## src/rtl/clk_div_n.sv

```systemverilog
// Programmable integer clock divider with period-boundary divisor reload.
// Optional true 50% duty for odd divisors via macro CLK_DIV_ODD_DUTY_EN.
module clk_div_n #(
    parameter int CNT_W   = 8,
    parameter int DIV_RST = 4
) (
    input  logic             clk,
    input  logic             rst,
    input  logic             en,
    input  logic [CNT_W-1:0] div_val,
    input  logic             div_load,
    output logic             po_clk,
    output logic             po_tick,
    output logic             load_err,
    output logic             load_pend,
    output logic [CNT_W-1:0] div_cur
);

    localparam logic [CNT_W-1:0] L_DIV_RST = CNT_W'(DIV_RST);
    localparam logic [CNT_W-1:0] L_CNT_RST = CNT_W'(DIV_RST - 1);
    localparam logic [CNT_W-1:0] L_ONE     = CNT_W'(1);
    localparam logic [CNT_W-1:0] L_TWO     = CNT_W'(2);
    localparam logic [CNT_W-1:0] L_ZERO    = CNT_W'(0);

    // Number of rising-edge high cycles for divisor n.
    function automatic logic [CNT_W-1:0] f_high_len(input logic [CNT_W-1:0] n);
`ifdef CLK_DIV_ODD_DUTY_EN
        // Odd n: (n-1)>>1 equals n>>1; the falling-edge flop adds the half cycle.
        return n >> 1;
`else
        logic [CNT_W:0] w_sum;
        w_sum = {1'b0, n} + (CNT_W+1)'(1);
        return w_sum[CNT_W:1];
`endif
    endfunction

    logic [CNT_W-1:0] r_cnt;
    logic [CNT_W-1:0] r_div_cur;
    logic [CNT_W-1:0] r_pend;
    logic             r_load_pend;
    logic             r_po_clk_q;
    logic             r_po_tick;
    logic             r_load_err;

    logic             w_wrap;
    logic             w_apply;
    logic [CNT_W-1:0] w_div_nx;
    logic [CNT_W-1:0] w_cnt_nx;
    logic [CNT_W-1:0] w_high;
    logic             w_load_ok;
    logic             w_load_bad;

    // Next-count, boundary reload and load-validity decode.
    always_comb begin
        w_wrap     = 1'b0;
        w_apply    = 1'b0;
        w_div_nx   = r_div_cur;
        w_cnt_nx   = r_cnt;
        w_high     = L_ZERO;
        w_load_ok  = 1'b0;
        w_load_bad = 1'b0;

        w_wrap  = (r_cnt == (r_div_cur - L_ONE));
        w_apply = w_wrap && r_load_pend;

        if (w_apply) begin
            w_div_nx = r_pend;
        end else begin
            w_div_nx = r_div_cur;
        end

        if (w_wrap) begin
            w_cnt_nx = L_ZERO;
        end else begin
            w_cnt_nx = r_cnt + L_ONE;
        end

        // High length follows the divisor of the period being entered.
        w_high = f_high_len(w_div_nx);

        if (div_load) begin
            w_load_ok  = (div_val >= L_TWO);
            w_load_bad = (div_val < L_TWO);
        end else begin
            w_load_ok  = 1'b0;
            w_load_bad = 1'b0;
        end
    end

    // Counter, divisor in force and rising-edge waveform registers.
    always_ff @(posedge clk) begin
        if (rst) begin
            r_cnt      <= L_CNT_RST;
            r_div_cur  <= L_DIV_RST;
            r_po_clk_q <= 1'b0;
            r_po_tick  <= 1'b0;
        end else if (en) begin
            r_cnt      <= w_cnt_nx;
            r_div_cur  <= w_div_nx;
            r_po_clk_q <= (w_cnt_nx < w_high);
            r_po_tick  <= (w_cnt_nx == L_ZERO);
        end else begin
            r_po_tick  <= 1'b0;
        end
    end

    // Pending-load bookkeeping; a new load outranks the clear at a wrap.
    always_ff @(posedge clk) begin
        if (rst) begin
            r_pend      <= L_ZERO;
            r_load_pend <= 1'b0;
            r_load_err  <= 1'b0;
        end else begin
            r_load_err <= w_load_bad;
            if (w_load_ok) begin
                r_pend      <= div_val;
                r_load_pend <= 1'b1;
            end else if (en && w_apply) begin
                r_load_pend <= 1'b0;
            end else begin
                r_load_pend <= r_load_pend;
            end
        end
    end

`ifdef CLK_DIV_ODD_DUTY_EN
    logic r_po_clk_n;

    // Half-cycle extension of the high phase for odd divisors.
    always_ff @(negedge clk) begin
        if (rst) begin
            r_po_clk_n <= 1'b0;
        end else if (r_div_cur[0]) begin
            r_po_clk_n <= r_po_clk_q;
        end else begin
            r_po_clk_n <= 1'b0;
        end
    end

    assign po_clk = r_po_clk_q | r_po_clk_n;
`else
    assign po_clk = r_po_clk_q;
`endif

    assign po_tick   = r_po_tick;
    assign load_err  = r_load_err;
    assign load_pend = r_load_pend;
    assign div_cur   = r_div_cur;

endmodule
```

## config.mk

```make
export PLATFORM = ihp-sg13g2
export DESIGN_NAME = clk_div_n
export DESIGN_NICKNAME = d
export VERILOG_FILES = /design/src/rtl/clk_div_n.sv
export SDC_FILE = /design/constraint.sdc
export NUM_CORES = 1
export LEC_CHECK = 0
export BUFFER_PORTS_ARGS = -buffer_cell sg13g2_buf_4
export CAP_MARGIN = 20
export CORE_MARGIN = 24
export CORE_UTILIZATION = 30
export DETAILED_ROUTE_END_ITERATION = 10
export MAX_ROUTING_LAYER = Metal4
export PLACE_DENSITY = 0.56
export SYNTH_ARGS = -nofsm -noshare
export SYNTH_HDL_FRONTEND = slang
export SYNTH_SLANG_ARGS = --single-unit
```

## constraint.sdc

```tcl
create_clock -name clk -period 1.74 [get_ports clk]
set_input_delay 0.348 -clock clk [delete_from_list [all_inputs] [get_ports clk]]
set_output_delay 0.348 -clock clk [all_outputs]
set_load 0.005 [all_outputs]
```

==> run metrics <==
status=finished, violations left; violated checks=negative setup slack; TNS Setup=-0.223 ns; Clk pin slew, worst setup/hold paths=~0.06 ns; TritonCTS clock tree=done; RSZ-0062 raised after global routing=yes; worst setup slack after layout=-0.174 ns; TritonCTS Sinks=28; register area share after synthesis=0.367; Syn Area/Cell=~14 um^2; drt initial violations=about 110; GPL Wtd Cong=roughly 0.64; antenna violations before repair=0; H-tree depth reported by CTS=2; detailed placement HPWL=6650 um; die width=160 um; CP Max Fanout=4; top cells by area, synth=dfrbpq_1 37%, nand2_1 7.2%, a21oi_1 6.1%; Primary FF master, synth=dfrbpq_1; Power Total=approximately 1.6 mW; final core utilization=0.415; clk_skew=roughly 0.011 ns; cells after synthesis=about 260; core box area=11,800 um^2; Place WS=-0.151 ns; Setup crit end kind=register; count of cell types in the netlist=34; Final Slew Violations=0; most instantiated cells after synthesis=37 x nand2_1, 28 x dfrbpq_1, 25 x a21oi_1; synth-to-layout area growth=30.8%; Clock Latency Late Sink=0.20 ns; internal power=between 1 and 1.5 mW; PwrDens=about 320 nW/um^2; Residual DRC=0; Hold WS=between 0.2 and 0.3 ns; worst path arrival time=around 2.0 ns; switching power=roughly 0.36 mW; fill count=roughly 770; placed cell area=around 4600 um^2; fin crit period=approximately 1.9 ns; Initial Utilization=0.317; vias in the first global route=2,231; chip height=160 um; Clk pwr share=0.177; clk buf depth=2; worst vdd ir=about 4.4 mV; Syn Std Cell Area=roughly 3700 um^2; crit path kind=reg2reg; Startpoint Class=register; period utilization=1.10; measured slew at the worst slew-check pin=approximately 0.24 ns; Cell Chain, Critical Path=or4_1 -> buf_1 -> nor3_2 -> mux2_2 -> nor4_2 -> mux2_1 -> a221oi_1 -> nand4_1 -> o21ai_1 -> a221oi_1; Min-Delay Path Class=in2reg; first-pass detailed-route iteration total=4; leading area contributor after synthesis=dfrbpq_1; largest net degree at the start of global routing=9; Yosys top cell area share=0.367; Yosys warnings=1; vias per std cell=slightly below 6; max-cap violation count=0; cts bufs inserted=5; Post-Place Cells=352; port bufs=23; Sequential Power Share=0.586; gr usage total=0.0633; # diodes=0; final instance area=between 4000 and 5000 um^2; Max Freq=approximately 0.52 GHz; I/O pins=24; final wirelength=8590 um; Final setup viols=3; Crit path largest cell delay=0.24 ns; via count=between 2,000 and 2,500; share of post-route cells with drive strength above 1=0.201; global-route wire length before repair=roughly 14,000 um; post-route ant nets=0; area of the die=25,500 um^2; final net count=between 300 and 400; final global-route overflow total=0; Final Hold Viols=0; drt wl/cell=22.7 um; max-fanout violation count=0; Leakage=448 nW; critical path's most frequent cell=a221oi_1; count leader, synth=nand2_1; Crit-path slowest cell=or4_1; #FFs+latches synth=28; Crit path required time=1.82 ns; Rel. slew slack=0.904; post-route insts no fill=378; row count=28; root buffer cell=buf_4; count of hold-fix buffers inserted at cts=0; switch share=0.233; Tapcell Cnt=0; combinational fraction of design power=0.236
[worst max-delay path, delay by kind of cell, from the launching register on]
| kind | cells | cell delay, ns |
|---|---|---|
| and+or+nand+nor | 4 | 0.68 |
| muxes | 2 | 0.43 |
| AOI/OAI and AO/OA | 3 | 0.41 |
| DFF | 1 | 0.19 |
| buffers and inverters | 1 | 0.09 |
[final timing paths]
kind / startpoint / to / slack [ns] / cells after the start
setup / recovery: div_cur[0] / po_clk / -0.17 / 10
hold / removal: rst / r_pend[0] / 0.29 / 2
setup reg to reg: div_cur[0] / po_clk / -0.17 / 10
hold reg to reg: r_pend[4] / div_cur[4] / 0.32 / 2
[cell usage in the layout (no fill, tap or decap), types with 8 or more instances in the layout]
cell type and count:
tiehi 28, buf_1 61, nor2_1 20, or2_1 8
inv_1 10, nand2_2 8, a22oi_1 9, a221oi_1 8
buf_4 29, o21ai_1 18, nor3_1 11, nand2_1 30
xnor2_1 10, dfrbpq_1 24, buf_2 11, a21oi_1 18
[final cells by class]
| class | instances | area (um^2) | share of cell area |
|---|---|---|---|
| Inverter | 10 | 54.4 | 0.0111 |
| Timing Repair Buffer | 94 | 893 | 0.182 |
| Clock buffer | 8 | 94.3 | 0.0193 |
| Sequential cell | 28 | 1380 | 0.282 |
| Multi-Input combinational cell | 210 | 2270 | 0.464 |
| Tie cell | 28 | 203 | 0.0415 |
[logic make-up (layout without fill, tap and decap cells)]
logic type | Yosys count | after routing | share of synthesized area
flip-flops | 28 | 28 | 0.367
other | 1 | 28 | 0.00194
buffers and inverters | 24 | 112 | 0.0519
AND/OR/NAND/NOR | 123 | 123 | 0.300
XOR/XNOR | 15 | 15 | 0.0582
AO/OA/AOI/OAI | 60 | 60 | 0.161
multiplexers | 12 | 12 | 0.0601
[per-layer routing]
metal,track usage,share of wire,routed length (um),up-vias
Metal5,-,0,0,-
Metal4,0.000524,0.048,416,0
Metal1,-,-,-,1153
Metal3,0.0752,0.44,3810,65
Metal2,0.111,0.51,4360,962
[sequential cells by signal, summed over array words and instances, names as in the netlist]
| name | flops |
|---|---|
| r_cnt | 8 |
| po_clk | 1 |
| load_err | 1 |
| r_pend | 8 |
| load_pend | 1 |
| div_cur | 8 |
| po_tick | 1 |
[power groups by stage]
stage	sequential [mW]	clock, mW	combinational (mW)
2_1_floorplan	0.923	0	0.221
3_3_place_gp	0.929	0	0.316
3_5_place_dp	0.929	0	0.317
4_1_cts	0.914	0.290	0.344
5_1_grt	0.917	0.314	0.412
6_report	0.916	0.277	0.369
[repair_timing]
| item | 4_1_cts | 5_1_grt |
|---|---|---|
| cloned | 0 | 0 |
| gates resized for setup | 6 | 20 |
| setup buffers | 14 | 4 |
| pin swaps | 16 | 14 |
| setup endpoints to repair | 8 | 14 |
Power figures use the tool's default switching activity.
